Note: the PDK is modified. The flow below ran on ASAP7 with modified .lib files, in which the cells' delays, pin capacitances and power were randomly rescaled. The results are therefore not those of the original ASAP7. The other PDK files (.lef, .gds, wire RC) are unchanged.

<file path="config.mk">
export PLATFORM = asap7
export DESIGN_NAME = mix_columns_unit
export DESIGN_NICKNAME = d
export VERILOG_FILES = /design/src/rtl/mix_columns_unit.sv
export SDC_FILE = /design/constraint.sdc
export NUM_CORES = 1
export LEC_CHECK = 0
export BUFFER_PORTS_ARGS = -buffer_cell BUFx2_ASAP7_75t_R
export CORE_MARGIN = 3
export CORE_UTILIZATION = 40
export CORNER = WC
export CTS_CLUSTER_SIZE = 24
export DETAILED_ROUTE_END_ITERATION = 10
export PLACE_DENSITY = 0.69
export SLEW_MARGIN = 20
export SYNTH_ARGS = -nofsm -noshare
export SYNTH_HDL_FRONTEND = slang
export SYNTH_SLANG_ARGS = --single-unit
export WC_NLDM_LIB_FILES = /design/modified/asap7sc7p5t_AO_RVT_SS_nldm_211120.lib /design/modified/asap7sc7p5t_INVBUF_RVT_SS_nldm_220122.lib /design/modified/asap7sc7p5t_OA_RVT_SS_nldm_211120.lib /design/modified/asap7sc7p5t_SIMPLE_RVT_SS_nldm_211120.lib /design/modified/asap7sc7p5t_SEQ_RVT_SS_nldm_220123.lib
</file>
<file path="constraint.sdc">
# times in ps, capacitances in fF
create_clock -name clk -period 800 [get_ports clk]
set_input_delay 80 -clock clk [delete_from_list [all_inputs] [get_ports clk]]
set_output_delay 80 -clock clk [all_outputs]
set_load 0.5 [all_outputs]
</file>
<file path="src/rtl/mix_columns_unit.sv">
// Sequential AES MixColumns engine: COLS_PER_CYCLE columns per cycle, valid/ready on both sides.
// Define MIXCOL_INV_EN to build the InvMixColumns network, selected per transaction by in_inv.
module mix_columns_unit #(
  parameter int COLS_PER_CYCLE = 1
) (
  input  logic         clk,
  input  logic         rst,
  input  logic         in_valid,
  output logic         in_ready,
  input  logic [127:0] in_data,
  input  logic         in_inv,
  output logic         out_valid,
  input  logic         out_ready,
  output logic [127:0] out_data,
  output logic         busy
);

  typedef enum logic [1:0] {IDLE, BUSY, DONE} state_t;

  // Groups are aligned to COLS_PER_CYCLE, so the same mask gives the last group start
  // and the counter bits that identify a group.
  localparam logic [1:0] CNT_STEP = 2'(COLS_PER_CYCLE);
  localparam logic [1:0] GRP_MASK = 2'(4 - COLS_PER_CYCLE);

  state_t       state_reg, state_next;
  logic [127:0] data_reg, data_next, data_proc;
  logic [1:0]   cnt_reg, cnt_next;
  logic [COLS_PER_CYCLE-1:0][31:0] lane_out;

`ifdef MIXCOL_INV_EN
  logic inv_reg, inv_next;
`else
  logic unused_inv;
  assign unused_inv = in_inv;
`endif

  function automatic logic [7:0] xtime(input logic [7:0] b);
    return {b[6:0], 1'b0} ^ (b[7] ? 8'h1b : 8'h00);
  endfunction

  // k is a 4-bit coefficient decomposed onto the xtime chain b, 2b, 4b, 8b.
  function automatic logic [7:0] mul(input logic [7:0] b, input logic [3:0] k);
    logic [7:0] x2, x4, x8;
    x2 = xtime(b);
    x4 = xtime(x2);
    x8 = xtime(x4);
    return ({8{k[0]}} & b) ^ ({8{k[1]}} & x2) ^ ({8{k[2]}} & x4) ^ ({8{k[3]}} & x8);
  endfunction

  function automatic logic [31:0] mix_col(input logic [31:0] col, input logic [3:0] k0,
                                          input logic [3:0] k1, input logic [3:0] k2,
                                          input logic [3:0] k3);
    logic [7:0]  a [4];
    logic [31:0] r;
    for (int i = 0; i < 4; i++) a[i] = col[31-8*i -: 8];
    r = '0;
    for (int i = 0; i < 4; i++)
      r[31-8*i -: 8] = mul(a[i], k0) ^ mul(a[(i+1)%4], k1) ^
                       mul(a[(i+2)%4], k2) ^ mul(a[(i+3)%4], k3);
    return r;
  endfunction

  for (genvar gi = 0; gi < COLS_PER_CYCLE; gi++) begin : g_lane
    logic [1:0]  idx;
    logic [31:0] col_in, col_fwd;
    assign idx     = cnt_reg + 2'(gi);
    assign col_in  = data_reg[{~idx, 5'b0} +: 32];
    assign col_fwd = mix_col(col_in, 4'h2, 4'h3, 4'h1, 4'h1);
`ifdef MIXCOL_INV_EN
    assign lane_out[gi] = inv_reg ? mix_col(col_in, 4'he, 4'hb, 4'hd, 4'h9) : col_fwd;
`else
    assign lane_out[gi] = col_fwd;
`endif
  end

  // Column gi is owned by lane gi % COLS_PER_CYCLE whenever its group is the current one.
  for (genvar gi = 0; gi < 4; gi++) begin : g_col
    localparam int LANE = gi % COLS_PER_CYCLE;
    logic active;
    assign active = ((2'(gi) ^ cnt_reg) & GRP_MASK) == 2'b00;
    assign data_proc[(3-gi)*32 +: 32] = active ? lane_out[LANE] : data_reg[(3-gi)*32 +: 32];
  end

  always_comb begin
    state_next = state_reg;
    data_next  = data_reg;
    cnt_next   = cnt_reg;
`ifdef MIXCOL_INV_EN
    inv_next   = inv_reg;
`endif
    case (state_reg)
      IDLE: begin
        if (in_valid) begin
          state_next = BUSY;
          data_next  = in_data;
          cnt_next   = '0;
`ifdef MIXCOL_INV_EN
          inv_next   = in_inv;
`endif
        end
      end
      BUSY: begin
        data_next = data_proc;
        cnt_next  = cnt_reg + CNT_STEP;
        if (cnt_reg == GRP_MASK) state_next = DONE;
      end
      DONE: begin
        if (out_ready) state_next = IDLE;
      end
      default: state_next = IDLE;
    endcase
  end

  always_ff @(posedge clk) begin
    if (rst) begin
      state_reg <= IDLE;
      data_reg  <= '0;
      cnt_reg   <= '0;
`ifdef MIXCOL_INV_EN
      inv_reg   <= 1'b0;
`endif
    end else begin
      state_reg <= state_next;
      data_reg  <= data_next;
      cnt_reg   <= cnt_next;
`ifdef MIXCOL_INV_EN
      inv_reg   <= inv_next;
`endif
    end
  end

  assign in_ready  = (state_reg == IDLE);
  assign out_valid = (state_reg == DONE);
  assign busy      = (state_reg == BUSY);
  assign out_data  = data_reg;

endmodule

</file>
<file path="asap7_excerpts/config.mk">
# Excerpt of asap7/config.mk
# A value set with ?= is a default, which the design's own settings replace.
export DONT_USE_CELLS          = *x1p*_ASAP7* *xp*_ASAP7*
export DONT_USE_CELLS          += SDF* ICG*
export PLACE_DENSITY ?= 0.60
export MIN_ROUTING_LAYER       ?= M2
export MIN_CLK_ROUTING_LAYER   ?= M4
export MAX_ROUTING_LAYER       ?= M7
</file>
<file path="asap7_excerpts/tech.lef">
# Excerpt of asap7/lef/asap7_tech_1x_201209.lef
LAYER M1
  TYPE ROUTING ;
  DIRECTION VERTICAL ;
  PITCH 0.036 ;
  WIDTH 0.018 ;
END M1
LAYER M2
  TYPE ROUTING ;
  DIRECTION HORIZONTAL ;
  WIDTH 0.018 ;
  PITCH 0.045 0.036 ;
END M2
LAYER M3
  TYPE ROUTING ;
  DIRECTION VERTICAL ;
  PITCH 0.036 ;
  WIDTH 0.018 ;
END M3
LAYER M4
  TYPE ROUTING ;
  DIRECTION HORIZONTAL ;
  PITCH 0.048 ;
  WIDTH 0.024 ;
END M4
LAYER M5
  TYPE ROUTING ;
  DIRECTION VERTICAL ;
  PITCH 0.048 ;
  WIDTH 0.024 ;
END M5
LAYER M6
  TYPE ROUTING ;
  DIRECTION HORIZONTAL ;
  PITCH 0.064 ;
  WIDTH 0.032 ;
END M6
LAYER M7
  TYPE ROUTING ;
  DIRECTION VERTICAL ;
  PITCH 0.064 ;
  WIDTH 0.032 ;
  TYPE ROUTING ;
  DIRECTION VERTICAL ;
END M7
# Excerpt of asap7/lef/asap7sc7p5t_28_R_1x_220121a.lef
SITE asap7sc7p5t
  CLASS CORE ;
  SIZE 0.054 BY 0.270 ;
END asap7sc7p5t
</file>
<file path="asap7_excerpts/setRC.tcl">
# Excerpt of asap7/setRC.tcl
# kohm/um and fF/um, for estimates until the routed wires are extracted.
set_layer_rc -layer M2 -resistance 4.62311E-02 -capacitance 1.84542E-01
set_layer_rc -layer M3 -resistance 3.63251E-02 -capacitance 1.53955E-01
set_layer_rc -layer M4 -resistance 2.03083E-02 -capacitance 1.89434E-01
set_layer_rc -layer M5 -resistance 1.93005E-02 -capacitance 1.71593E-01
set_layer_rc -layer M6 -resistance 1.18619E-02 -capacitance 1.76146E-01
set_layer_rc -layer M7 -resistance 1.25311E-02 -capacitance 1.47030E-01
set_wire_rc -signal -resistance 3.23151E-02 -capacitance 1.73323E-01
set_wire_rc -clock -resistance 5.13971E-02 -capacitance 1.44549E-01
</file>
<file path="asap7_excerpts/modified/cells.lib">
/* modified .lib: these are not the original PDK's values */
/* Excerpt of the modified library that the flow read. Cells: for some kinds of gate, the type with
   the most total area after synthesis of run 1. Some cells of the worst setup path after layout of
   run 1 are included. Some of that path's arcs have their delay table, with only the index points
   near the path's slews and loads. Further tables are examples, with their first few index points
   only. Units and nominal conditions, the same in each file, are given once. Other cells,
   attributes and tables are omitted. */
/* /design/modified/asap7sc7p5t_AO_RVT_SS_nldm_211120.lib (modified) */
library (asap7sc7p5t_AO_RVT_SS_nldm_211120) {
  delay_model : table_lookup;
  capacitive_load_unit (1,ff);
  leakage_power_unit : "1pW";
  time_unit : "1ps";
  voltage_unit : "1V";
  nom_voltage : 0.63;
  lu_table_template (delay_template_7x7_x1) {
    variable_1 : input_net_transition;
    variable_2 : total_output_net_capacitance;
  }
  power_lut_template (power_template_7x7_x1) {
    variable_1 : input_transition_time;
    variable_2 : total_output_net_capacitance;
  }
  cell (AO211x2_ASAP7_75t_R) {
    area : 0.23328;
    leakage_power () {
      value : 1332.31;
    }
    pin (Y) {
      direction : output;
      function : "(A1 * A2) + (B) + (C)";
      timing () {
        related_pin : "A1";
        timing_sense : positive_unate;
        timing_type : combinational;
        cell_rise (delay_template_7x7_x1) {
          index_1 ("5, 10");
          index_2 ("1.44, 2.88");
          values ( \
            "22.4764, 26.0631", \
            "23.3003, 26.8849" \
          );
        }
      }
      internal_power () {
        related_pin : "C";
        when : "(!A1 * !A2 * !B)";
        rise_power (power_template_7x7_x1) {
          index_1 ("5, 10, 20");
          index_2 ("1.44, 2.88, 5.76");
          values ( \
            "0.143664, 0.150233, 0.157057", \
            "0.138826, 0.145488, 0.152213", \
            "0.132026, 0.138138, 0.14424" \
          );
        }
      }
    }
    pin (A1) {
      direction : input;
      capacitance : 0.767625;
    }
    pin (A2) {
      direction : input;
      capacitance : 0.72252;
    }
    pin (B) {
      direction : input;
      capacitance : 0.698882;
    }
    pin (C) {
      direction : input;
      capacitance : 0.735033;
    }
  }
}
/* /design/modified/asap7sc7p5t_INVBUF_RVT_SS_nldm_220122.lib (modified) */
library (asap7sc7p5t_INVBUF_RVT_SS_nldm_211120) {
  lu_table_template (delay_template_7x7_x1) {
    variable_1 : input_net_transition;
    variable_2 : total_output_net_capacitance;
  }
  cell (BUFx2_ASAP7_75t_R) {
    area : 0.0729;
    leakage_power () {
      value : 1169.26;
    }
    pin (Y) {
      direction : output;
      function : "A";
      timing () {
        related_pin : "A";
        timing_sense : positive_unate;
        timing_type : combinational;
        cell_fall (delay_template_7x7_x1) {
          index_1 ("80, 160");
          index_2 ("1.44, 2.88, 5.76, 11.52, 23.04, 46.08");
          values ( \
            "39.3363, 43.1593, 49.4514, 60.6786, 82.2568, 124.851", \
            "50.5079, 54.7407, 61.3627, 72.879, 94.5968, 137.429" \
          );
        }
      }
    }
    pin (A) {
      direction : input;
      capacitance : 0.653385;
    }
  }
  cell (INVx1_ASAP7_75t_R) {
    area : 0.04374;
    leakage_power () {
      value : 636.442;
    }
    pin (Y) {
      direction : output;
      function : "!A";
    }
    pin (A) {
      direction : input;
      capacitance : 0.555615;
    }
  }
  cell (INVx2_ASAP7_75t_R) {
    area : 0.05832;
    pin (Y) {
      direction : output;
      function : "!A";
      timing () {
        related_pin : "A";
        timing_sense : negative_unate;
        timing_type : combinational;
        cell_fall (delay_template_7x7_x1) {
          index_1 ("80, 160, 320");
          index_2 ("11.52, 23.04");
          values ( \
            "44.4147, 64.9073", \
            "61.4283, 87.1518", \
            "84.4668, 120.955" \
          );
        }
      }
    }
    pin (A) {
      direction : input;
      capacitance : 1.06499;
    }
  }
}
/* /design/modified/asap7sc7p5t_OA_RVT_SS_nldm_211120.lib (modified) */
library (asap7sc7p5t_OA_RVT_SS_nldm_211120) {
  lu_table_template (delay_template_7x7_x1) {
    variable_1 : input_net_transition;
    variable_2 : total_output_net_capacitance;
  }
  power_lut_template (power_template_7x7_x1) {
    variable_1 : input_transition_time;
    variable_2 : total_output_net_capacitance;
  }
  cell (OA31x2_ASAP7_75t_R) {
    area : 0.2187;
    leakage_power () {
      value : 2241.09;
    }
    pin (Y) {
      direction : output;
      function : "(A1 * B1) + (A2 * B1) + (A3 * B1)";
      timing () {
        related_pin : "A1";
        timing_sense : positive_unate;
        timing_type : combinational;
        cell_rise (delay_template_7x7_x1) {
          index_1 ("5, 10");
          index_2 ("1.44, 2.88");
          values ( \
            "43.1185, 50.0233", \
            "44.6982, 51.6243" \
          );
        }
      }
      internal_power () {
        related_pin : "B1";
        when : "(!A1 * !A2 * A3)";
        rise_power (power_template_7x7_x1) {
          index_1 ("5, 10, 20");
          index_2 ("1.44, 2.88, 5.76");
          values ( \
            "0.183303, 0.189828, 0.196627", \
            "0.181673, 0.187703, 0.194865", \
            "0.179418, 0.185249, 0.192369" \
          );
        }
      }
    }
    pin (A1) {
      direction : input;
      capacitance : 0.747247;
    }
    pin (A2) {
      direction : input;
      capacitance : 0.751122;
    }
    pin (A3) {
      direction : input;
      capacitance : 0.913722;
    }
    pin (B1) {
      direction : input;
      capacitance : 0.424204;
    }
  }
}
/* /design/modified/asap7sc7p5t_SIMPLE_RVT_SS_nldm_211120.lib (modified) */
library (asap7sc7p5t_SIMPLE_RVT_SS_nldm_211120) {
  lu_table_template (delay_template_7x7_x1) {
    variable_1 : input_net_transition;
    variable_2 : total_output_net_capacitance;
  }
  cell (AND2x2_ASAP7_75t_R) {
    area : 0.08748;
    leakage_power () {
      value : 1400.25;
    }
    pin (Y) {
      direction : output;
      function : "(A * B)";
      timing () {
        related_pin : "A";
        timing_sense : positive_unate;
        timing_type : combinational;
        cell_rise (delay_template_7x7_x1) {
          index_1 ("5, 10");
          index_2 ("1.44, 2.88");
          values ( \
            "16.4323, 19.7272", \
            "17.2604, 20.5536" \
          );
        }
      }
    }
    pin (A) {
      direction : input;
      capacitance : 0.487771;
    }
    pin (B) {
      direction : input;
      capacitance : 0.534523;
    }
  }
  cell (NAND2x1_ASAP7_75t_R) {
    area : 0.08748;
    leakage_power () {
      value : 560.945;
    }
    pin (Y) {
      direction : output;
      function : "(!A) + (!B)";
      timing () {
        related_pin : "B";
        timing_sense : negative_unate;
        timing_type : combinational;
        cell_rise (delay_template_7x7_x1) {
          index_1 ("20, 40, 80");
          index_2 ("5.76, 11.52, 23.04");
          values ( \
            "32.3568, 55.959, 103.071", \
            "37.0101, 60.5492, 107.732", \
            "46.582, 70.105, 116.954" \
          );
        }
      }
    }
    pin (A) {
      direction : input;
      capacitance : 1.14687;
    }
    pin (B) {
      direction : input;
      capacitance : 1.14631;
    }
  }
  cell (NOR3x1_ASAP7_75t_R) {
    area : 0.16038;
    leakage_power () {
      value : 1128.88;
    }
    pin (Y) {
      direction : output;
      function : "(!A * !B * !C)";
      timing () {
        related_pin : "A";
        timing_sense : negative_unate;
        timing_type : combinational;
        cell_rise (delay_template_7x7_x1) {
          index_1 ("5, 10, 20");
          index_2 ("0.72, 1.44, 2.88");
          values ( \
            "8.89363, 11.9754, 17.9681", \
            "9.57568, 12.6909, 18.716", \
            "11.2401, 14.2689, 20.3607" \
          );
        }
      }
    }
    pin (A) {
      direction : input;
      capacitance : 1.49635;
    }
    pin (B) {
      direction : input;
      capacitance : 1.45049;
    }
    pin (C) {
      direction : input;
      capacitance : 1.39589;
    }
  }
  cell (OR3x1_ASAP7_75t_R) {
    area : 0.08748;
    leakage_power () {
      value : 697.009;
    }
    pin (Y) {
      direction : output;
      function : "(A) + (B) + (C)";
      timing () {
        related_pin : "A";
        timing_sense : positive_unate;
        timing_type : combinational;
        cell_rise (delay_template_7x7_x1) {
          index_1 ("5, 10, 20");
          index_2 ("0.72, 1.44, 2.88");
          values ( \
            "14.4381, 18.0958, 25.1047", \
            "15.747, 19.4227, 26.4646", \
            "18.3573, 22.0135, 28.9753" \
          );
        }
      }
    }
    pin (A) {
      direction : input;
      capacitance : 0.505245;
    }
    pin (B) {
      direction : input;
      capacitance : 0.470031;
    }
    pin (C) {
      direction : input;
      capacitance : 0.47051;
    }
  }
}
/* /design/modified/asap7sc7p5t_SEQ_RVT_SS_nldm_220123.lib (modified) */
library (asap7sc7p5t_SEQ_RVT_SS_nldm_220123) {
  lu_table_template (delay_template_7x7) {
    variable_1 : input_net_transition;
    variable_2 : total_output_net_capacitance;
  }
  power_lut_template (passive_power_template_7x1) {
    variable_1 : input_transition_time;
  }
  cell (DFFHQNx1_ASAP7_75t_R) {
    area : 0.2916;
    leakage_power () {
      value : 2833.42;
    }
    pin (QN) {
      direction : output;
      function : "IQN";
      timing () {
        related_pin : "CLK";
        timing_sense : non_unate;
        timing_type : rising_edge;
        cell_rise (delay_template_7x7) {
          index_1 ("10, 20");
          index_2 ("2.88, 5.76, 11.52");
          values ( \
            "79.952, 98.5266, 131.968", \
            "83.1821, 101.764, 135.199" \
          );
        }
      }
    }
    pin (CLK) {
      direction : input;
      capacitance : 0.477903;
      internal_power () {
        when : "(!D * !QN)";
        fall_power (passive_power_template_7x1) {
          index_1 ("5, 10");
          values ( \
            "0.654388, 0.651339" \
          );
        }
      }
    }
    pin (D) {
      direction : input;
      capacitance : 0.561457;
    }
    ff (IQN,IQNN) {
      clocked_on : "CLK";
      next_state : "!D";
    }
  }
}
</file>
The following results are with the modified .lib, not the original.
# The excerpt's cells in the synthesized netlist of run 1

Cells by type:

| library cell     | number | total area (um^2) |
|---|---|---|
| DFFHQNx1         | 132    | 38.491 |
| AO211x2          | 120    | 27.994 |
| OA31x2           | 128    | 27.994 |
| AND2x2           | 85     | 7.436 |
| BUFx2            | 91     | 6.634 |
| OR3x1            | 74     | 6.474 |
| INVx1            | 132    | 5.774 |
| NAND2x1          | 62     | 5.424 |
| NOR3x1           | 14     | 2.245 |
| INVx2            | 1      | 0.058 |
| other types (17) | 472    | 55.098 |
| total            | 1311   | 183.621 |

# Cell delays on the worst setup path of the routed design of run 1

Extracted parasitics: loads include the wires, and delays are computed at the effective capacitance, not at the whole load.

Path kind: reg2out
Clock arrival at the launching flip-flop: 97.3 ps

Arc by arc:

| library cell | arc       | edge in and out | input wire delay (ps) | input slew (ps) | load capacitance (fF) | cell delay (ps) | output arrival (ps) |
|---|---|---|---|---|---|---|---|
| DFFHQNx1     | CLK -> QN | rise -> rise    | 0.0                   | 15.2            | 8.77                  | 117.4           | 214.7 |
| INVx1        | A -> Y    | rise -> fall    | 0.3                   | 126.0           | 2.23                  | 34.1            | 249.1 |
| NAND2x1      | B -> Y    | fall -> rise    | 0.1                   | 38.3            | 21.87                 | 94.3            | 343.6 |
| INVx2        | A -> Y    | rise -> fall    | 16.5                  | 228.2           | 11.73                 | 70.3            | 430.3 |
| BUFx2        | A -> Y    | fall -> fall    | 3.1                   | 84.3            | 33.56                 | 94.2            | 527.6 |
| BUFx2        | A -> Y    | fall -> fall    | 11.4                  | 153.1           | 0.93                  | 48.0            | 587.0 |

Data arrival time: 587.1 ps
Data required time: 720.0 ps
Slack: 132.9 ps

The following results are with the modified .lib, not the original.
==> results of run 1 <==
[Yosys cell counts]
cell	instances
AO211x2	120
INVx2	1
AOI211x1	89
AND2x2	85
INVx3	1
OR2x2	1
INVx1	132
NOR3x1	14
DFFHQNx1	132
BUFx4f	1
BUFx2	91
AOI22x1	1
OAI22x1	1
BUFx3	10
AND3x1	67
OAI21x1	15
OA211x2	80
AO21x1	91
OA31x2	128
OR3x1	74
NOR2x1	1
BUFx6f	2
NAND3x1	2
AOI21x1	86
OA21x2	20
AND4x1	4
NAND2x1	62
[cell families (layout without fill, tap and decap cells)]
logic type             after synthesis  after routing
and+or+nand+nor                    310            310
DFF                                132            132
buffers and inverters              238            442
AOI/OAI and AO/OA                  631            631
[area by class of cell]
| type | count | area [um^2] | area share [%] |
|---|---|---|---|
| Tap cell | 156 | 4.549 | 2.175 |
| Multi-Input combinational cell | 941 | 131.4 | 62.81 |
| Inverter | 134 | 5.963 | 2.851 |
| Clock buffer | 22 | 6.940 | 3.318 |
| Clock inverter | 9 | 0.9914 | 0.4740 |
| Sequential cell | 132 | 38.53 | 18.42 |
| Timing Repair Buffer | 277 | 20.81 | 9.948 |
[worst min-delay path: stages]
cell	delay, ps
BUFx2	15
BUFx2	17
OR3x1	17
AOI21x1	7
[power breakdown]
group / internal (mW) / switching [mW] / leakage [nW] / total, mW
clock: 0.223 / 0.0849 / 106 / 0.308
combinational: 0.174 / 0.155 / 1150 / 0.330
sequential: 0.259 / 0.0228 / 336 / 0.282
total: 0.656 / 0.262 / 1590 / 0.920
[repair_timing]
action                                  4_1_cts  5_1_grt
hold buffers                                  1        0
hold endpoints to repair                      1        0
endpoints found under the setup margin        0        0
[worst max path at each step]
stage                 startpoint       endpoint  slack (ps)  cells after the start
floorplan             cnt_reg[1]  out_data[110]         363                      9
global placement      cnt_reg[0]   out_data[93]         199                      7
detailed placement    cnt_reg[0]   out_data[93]         197                      7
CTS                 state_reg[0]           busy         137                      5
global route        state_reg[0]           busy         108                      5
finish              state_reg[0]           busy         133                      5
[stage by stage]
| step | hold slack [ps] | power [mW] | setup WS [ps] | area (um^2) | utilization, % |
|---|---|---|---|---|---|
| global placement | 91.99 | 0.6110 | 199.1 | 200.7 | 44.57 |
| global route | 19.29 | 0.9423 | 107.6 | 209.2 | 46.44 |
| floorplan | 87.60 | 0.5457 | 362.7 | 183.6 | - |
| finish | 22.27 | 0.9199 | 132.9 | 209.2 | 46.44 |
| detailed placement | 93.01 | 0.6141 | 196.6 | 200.7 | 44.57 |
| CTS | 17.11 | 0.9204 | 136.7 | 208.7 | 46.34 |
[per-layer routing]
| layer | part of all wire [%] | wire (um) | vias up | track usage, % |
|---|---|---|---|---|
| M6 | 0.10 | 6 | 0 | 0 |
| M5 | 4.0 | 230 | 4 | 2.590 |
| M2 | 38 | 2166 | 8052 | 19.21 |
| M1 | - | - | 5304 | - |
| M4 | 14 | 827 | 145 | 5.490 |
| M7 | 0 | 0 | - | 0 |
| M3 | 44 | 2510 | 960 | 15.91 |
==> results.md, run 1 <==
* Initial Util at 40.77%
* Reg2Reg Launch Point: cnt_reg[0]
* Maxcap violations at 0
* DRT Wirelength at 5.741 mm
* Crit path cell chain: INVx1, NAND2x1, INVx2, BUFx2, BUFx2
* DRC violations left at 0
* Largest net degree at the start of global routing at 74
* Final setup TNS at 0 ps
* Post-DRT Antenna Nets at 0
* Worst path required time at 720 ps
* Antenna diodes at 0
* Yosys top cell by area: DFFHQNx1
* Simple-Gate Fraction of Synth Area at 15.44%
* FMAX at 1499 MHz
* RSZ-0062 raised after global routing: false
* Final GP Congestion at 0.5853
* Slowest-stage cell, CP: DFFHQNx1
* Syn_nets at 1444
* Final non-filler cell total at 1671
* Max FFs per register at 128
* Worst hold path endpoint: state_reg[1]
* Tmin final at 667.1 ps
* Crit path launch type: flip-flop
* Status: completed
* Worst hold-check path type: primary input to flip-flop
* Reg2reg end: out_data[57]
* Vias per cell at 8.656
* Worst-Margin Slew at 261.7 ps
* H-tree Lvls at 4
* WP buf/inv at 4
* Syn Area/Cell at 0.1401 um^2
* Crit path top cell by count: BUFx2
* Post-synthesis xor/xnor area fraction at 0%
* Mapped cell area at 183.6 um^2
* Largest family of logic cells by synthesized area: compound AO/OA/AOI/OAI gates
* Clk Latency, worst-skew pair at 98 ps
* IO Port Bufs at 262
* Syn. warnings at 1
* R2r worst-path depth at 6
* CTS Buf Count at 17
* Filler Cell Count at 2184
* TritonCTS clock tree: built
* Critical path class: flip-flop to primary output
* Site Rows at 78
* Pwr dens at 4398 nW/um^2
* DRT iter0 DRCs at 271
* Nets at 1636
* Post-synth top area share at 20.96%
* Worst-case clock buffer depth at 2
* Clock Pin Slew Worst Setup and Hold Paths at 15 ps
* Total number of vias at 14470
* Number of synthesized register bits at 132
* Total gr overflow at 0
* Critical path endpoint category: primary output
* WP data arrival at 587 ps
* Clock sinks at 132
* Core area at 450.3 um^2
* Post-DP HPWL at 4.500 mm
* Max-slew headroom at 18.20%
* Share of layout cells above drive strength 1 at 49.50%
* Die footprint at 752.1 um^2
* DIE HEIGHT at 27.43 um
* Vias in the first global route at 13000
* Slowest Stage Delay on Critical Path at 117 ps
* GRT Overall Usage at 8.803%
* Die W at 27.43 um
* Final period util at 83.39%
* Synth area leaders: DFFHQNx1 21%, OA31x2 15%, AO211x2 15%
* Compound-Gate Fraction of Synth Area at 56.07%
* Drt pass-1 iters at 4
* Highest-count cells in the layout ignoring fill and taps: 266 x BUFx2, 132 x INVx1, 130 x DFFHQNx1, 128 x OA31x2, 120 x AO211x2
* Worst IR drop on VDD at 0.002509 V
* Final Hold Vio Count at 0
* Hold_sp: out_ready
* Post-CTS resize count at 0
* Leak at 1593 nW
* Root buf cell: BUFx8
* Synth unique cells at 27
* Post-synthesis adder-cell area fraction at 0%
* Worst Skew at 9.307 ps
* Num ports at 264
* Delay-heaviest family, CP: buffers and inverters
* Avg WL per Cell at 3.436 um
* Post-CTS Setup Inserts at 0
* Count of pins over their slew limit at 0
* Seq/Total Area, Yosys at 20.96%
* First-pass GRT wire length at 8.251 mm
* Post-Synthesis Cells at 1311
* Dpl cells at 1638
* Most common cell after layout, fill and taps aside: BUFx2
* Area Overhead vs Synth at 13.90%
* Hold path depth at 4
* Endpoints failing setup at 0
* Largest fanout on the critical path at 50
* FF-to-FF setup slack at 179 ps
Note: power is estimated with default switching activity, not from simulation.
==> inputs of run 2 (changes only) <==
Clock period 800 ps to 670 ps, I/O delays scaled along.
The following results are with the modified .lib, not the original.
==> run 2 against run 1 <==
  * Clock skew about the same
  * First-iteration DRC count is 33% higher
  * Worst setup slack gained 10 ps
  * Combinational power is 20% higher
  * Non-clock buffer count up 2
  * Highest routed layer is now M5
  * Critical endpoint is now out_data[89]
==> results.md, run 2 (same netlist as run 1, synthesis figures left out) <==
* CTS Buf Count at 17
* FMAX at 1898 MHz
* Pwr dens at 5115 nW/um^2
* Final non-filler cell total at 1674
* Largest net degree at the start of global routing at 99
* FF-to-FF setup slack at 143 ps
* R2r worst-path depth at 7
* Reg2Reg Launch Point: cnt_reg[1]
* Worst hold path endpoint: state_reg[1]
* H-tree Lvls at 4
* Vias in the first global route at 13060
* Clock sinks at 132
* Worst Skew at 9.345 ps
* Clk Latency, worst-skew pair at 97 ps
* RSZ-0062 raised after global routing: false
* Final Hold Vio Count at 0
* Tmin final at 526.9 ps
* Root buf cell: BUFx8
* Site Rows at 78
* Final setup TNS at 0 ps
* Die footprint at 752.1 um^2
* DRC violations left at 0
* Largest fanout on the critical path at 35
* Leak at 1598 nW
* Num ports at 264
* Reg2reg end: out_data[89]
* Critical path class: flip-flop to flip-flop
* Highest-count cells in the layout ignoring fill and taps: 264 x BUFx2, 131 x INVx1, 130 x DFFHQNx1, 128 x OA31x2, 120 x AO211x2
* Crit path launch type: flip-flop
* Post-DRT Antenna Nets at 0
* GRT Overall Usage at 8.755%
* Most common cell after layout, fill and taps aside: BUFx2
* Post-CTS Setup Inserts at 0
* Area Overhead vs Synth at 14.19%
* Post-DP HPWL at 4.500 mm
* Total number of vias at 14380
* Worst IR drop on VDD at 0.003025 V
* Filler Cell Count at 2240
* TritonCTS clock tree: built
* Final period util at 78.65%
* Share of layout cells above drive strength 1 at 49.67%
* Die W at 27.43 um
* Dpl cells at 1639
* WP data arrival at 612 ps
* Count of pins over their slew limit at 0
* Hold_sp: out_ready
* Antenna diodes at 0
* DRT Wirelength at 5.719 mm
* Vias per cell at 8.588
* Avg WL per Cell at 3.416 um
* Max-slew headroom at 22.19%
* Clock Pin Slew Worst Setup and Hold Paths at 15 ps
* Worst-case clock buffer depth at 2
* Endpoints failing setup at 0
* Hold path depth at 4
* Critical path endpoint category: flip-flop
* Status: completed
* Worst path required time at 755 ps
* Total gr overflow at 0
* Maxcap violations at 0
* Final GP Congestion at 0.5818
* Worst-Margin Slew at 249.0 ps
* IO Port Bufs at 262
* Nets at 1638
* Core area at 450.3 um^2
* DRT iter0 DRCs at 361
* DIE HEIGHT at 27.43 um
* Initial Util at 40.77%
* Max FFs per register at 128
* Finished Core Util at 46.56%
* First-pass GRT wire length at 8.238 mm
* Drt pass-1 iters at 4
* Worst hold-check path type: primary input to flip-flop
-- run 2: stage by stage --
step           setup WS (ps)  hold slack (ps)  power [mW]  area, um^2
2_1_floorplan          232.7            74.60      0.6513       183.6
3_3_place_gp           158.3            91.82      0.7297       201.2
3_5_place_dp           154.0            92.40      0.7340       201.2
4_1_cts                147.9            6.722       1.074       209.3
5_1_grt                137.4            6.274       1.100       209.7
6_report               143.1            8.525       1.073       209.7
-- run 2: worst max-delay path by stage --
stage	start	to	slack [ps]
detailed placement	cnt_reg[0]	out_data[116]	154
finish	cnt_reg[1]	out_data[89]	143
CTS	cnt_reg[0]	out_data[116]	148
global placement	cnt_reg[0]	out_data[84]	158
global route	cnt_reg[1]	out_data[57]	137
floorplan	cnt_reg[1]	out_data[110]	233
-- run 2: final cells by class --
class                           instances  area, um^2  share of cell area (%)
Timing Repair Buffer                  279       21.21                   10.12
Clock inverter                         12       2.012                  0.9596
Clock buffer                           20       6.036                   2.879
Tap cell                              156       4.549                   2.170
Sequential cell                       132       38.53                   18.38
Inverter                              134       5.963                   2.844
Multi-Input combinational cell        941       131.4                   62.65
-- run 2: layer usage --
metal / routed length [um] / global-route usage [%]
M5: 230 / 2.320
M7: 0 / 0
M3: 2497 / 16.00
M4: 794 / 5.121
M6: 0 / 0
M2: 2197 / 19.41
-- run 2: power by group --
| group | internal (mW) | total [mW] | switching (mW) |
|---|---|---|---|
| clock | 0.235 | 0.341 | 0.106 |
| sequential | 0.309 | 0.336 | 0.0262 |
| combinational | 0.209 | 0.396 | 0.185 |
| total | 0.754 | 1.07 | 0.317 |
-- run 2: timing repair --
action | 4_1_cts | 5_1_grt
hold buffers | 1 | 0
gates resized for setup | 0 | 0
endpoints found under the hold margin | 1 | 0
-- run 2: critical path: stages (launching register included) --
cell,delay (ps)
DFFHQNx2,96
BUFx2,70
AND2x2,37
AO211x2,26
OA211x2,81
OA211x2,69
OA211x2,71
OA31x2,46
==> inputs of run 3 (changes only) <==
Settings changed: PLACE_DENSITY 0.69 to 0.71.
Clock period 670 ps to 430 ps, I/O delays scaled along.
The following results are with the modified .lib, not the original.
==> run 3 against run 2 <==
  * Hold slack got worse by 5.2 ps
  * Sequential power up 56%
  * Non-clock buffer count up 216
  * Count of clock-buffer cells in the layout is 4 higher
  * The flow now finishes with violations (negative setup slack)
==> results.md, run 3 (same netlist as run 1, synthesis figures left out) <==
* Vias per cell at 8.268
* First-pass GRT wire length at 8.608 mm
* Drt pass-1 iters at 6
* Status: complete, but fails checks
* TritonCTS clock tree: built
* Worst IR drop on VDD at 0.003653 V
* Site Rows at 78
* FMAX at 2188 MHz
* Largest fanout on the critical path at 8
* Hold slack at 3.359 ps
* Pwr dens at 7690 nW/um^2
* GRT Overall Usage at 9.146%
* DRC violations left at 0
* Antenna diodes at 0
* Clock sinks at 132
* Final period util at 106.3%
* Clock Pin Slew Worst Setup and Hold Paths at 16 ps
* Total gr overflow at 0
* WP data arrival at 541 ps
* Num ports at 264
* Worst path required time at 514 ps
* Wire length on M2 at 2.260 mm
* Area Overhead vs Synth at 24.83%
* Reg2Reg Launch Point: cnt_reg[1]
* Worst-case clock buffer depth at 2
* Final setup margin at -26.97 ps
* H-tree Lvls at 4
* Largest net degree at the start of global routing at 99
* RSZ-0062 raised after global routing: true
* Worst Skew at 9.075 ps
* Count of pins over their slew limit at 0
* Die W at 27.43 um
* Tmin final at 457.0 ps
* Nets at 1854
* DRT Wirelength at 6.010 mm
* Vias in the first global route at 13920
* Crit path from: cnt_reg[1]
* Highest-count cells in the layout ignoring fill and taps: 420 x BUFx2, 130 x INVx1, 130 x DFFHQNx1, 128 x OA31x2, 120 x AO211x2
* Overall power at 1.763 mW
* CTS Buf Count at 17
* Maxcap violations at 0
* Max-slew headroom at 33.01%
* Failing checks: negative setup slack
* Share of layout cells above drive strength 1 at 56.17%
* Worst-Margin Slew at 214.4 ps
* Root buf cell: BUFx8
* Total number of vias at 15630
* Post-DP HPWL at 4.714 mm
* Critical path class: flip-flop to flip-flop
* Hold_sp: in_data[64]
* Endpoints failing setup at 115
* Clk Latency, worst-skew pair at 98 ps
* Post-DRT Antenna Nets at 0
* Max FFs per register at 128
* Most common cell after layout, fill and taps aside: BUFx2
* DIE HEIGHT at 27.43 um
* Final setup TNS at -1880 ps
* Avg WL per Cell at 3.180 um
* IO Port Bufs at 262
* Critical path endpoint category: flip-flop
* Initial Util at 40.77%
* M3 wire len at 2.685 mm
* DRT iter0 DRCs at 374
* Leak at 1877 nW
* Final Hold Vio Count at 0
* Worst hold-check path type: primary input to flip-flop
* Final GP Congestion at 0.5800
* DR WL M4 at 844 um
* Core area at 450.3 um^2
* Die footprint at 752.1 um^2
* Crit path launch type: flip-flop
[run 3: metrics by stage]
stage / cell area (um^2) / util, % / setup WS, ps / cells
after floorplan: 183.9 / - / -0.7992 / 1311
after global placement: 213.4 / 47.38 / -17.85 / 1779
after detailed placement: 213.4 / 47.38 / -26.03 / 1779
after CTS: 228.3 / 50.70 / -17.58 / 1885
after global routing: 229.2 / 50.90 / -29.81 / 1890
final: 229.2 / 50.90 / -26.97 / 1890
[run 3: timing repair]
item                       CTS  global route
gates cloned                 7             1
pin swaps                   58            36
setup endpoints to repair  116           119
setup buffers                6             2
hold buffers                61             2
gates resized for setup     40            11
hold endpoints to repair    60             2
[run 3: area by class of cell]
type | instances | area, um^2
clock buffers | 24 | 6.386
multi-input cells | 941 | 131.6
repair buffers | 495 | 40.82
flip-flops and latches | 132 | 38.53
inverters | 134 | 6.313
clock inverters | 8 | 1.021
fillers | 2143 | 221.1
well taps | 156 | 4.549
[run 3: power by group]
part | internal, mW | leakage (nW) | switching (mW) | total, mW
Combinational | 0.395 | 1440 | 0.311 | 0.707
Clock | 0.371 | 97.6 | 0.160 | 0.532
Sequential | 0.482 | 336 | 0.0415 | 0.524
[run 3: path summary, 6_finish.rpt]
| kind | to | slack [ps] | depth (start not counted) |
|---|---|---|---|
| min | out_data[64] | 3 | 3 |
| max | out_data[73] | -27 | 8 |
| max reg2reg | out_data[73] | -27 | 8 |
| min reg2reg | state_reg[1] | 94 | 2 |
[run 3: critical path, cell delays in order, from the launching register on]
cell and delay, ps:
DFFHQNx2 81, BUFx10 41, BUFx12f 24, AND2x4 17
AO211x2 22, OA211x2 72, OA211x2 64, OA211x2 69
OA31x2 46
[run 3: layer usage]
layer	track usage (%)	part of all wire (%)
M7	0	0
M2	20.74	38
M4	4.611	14
M5	2.305	3.7
M3	16.98	45
M6	0	0
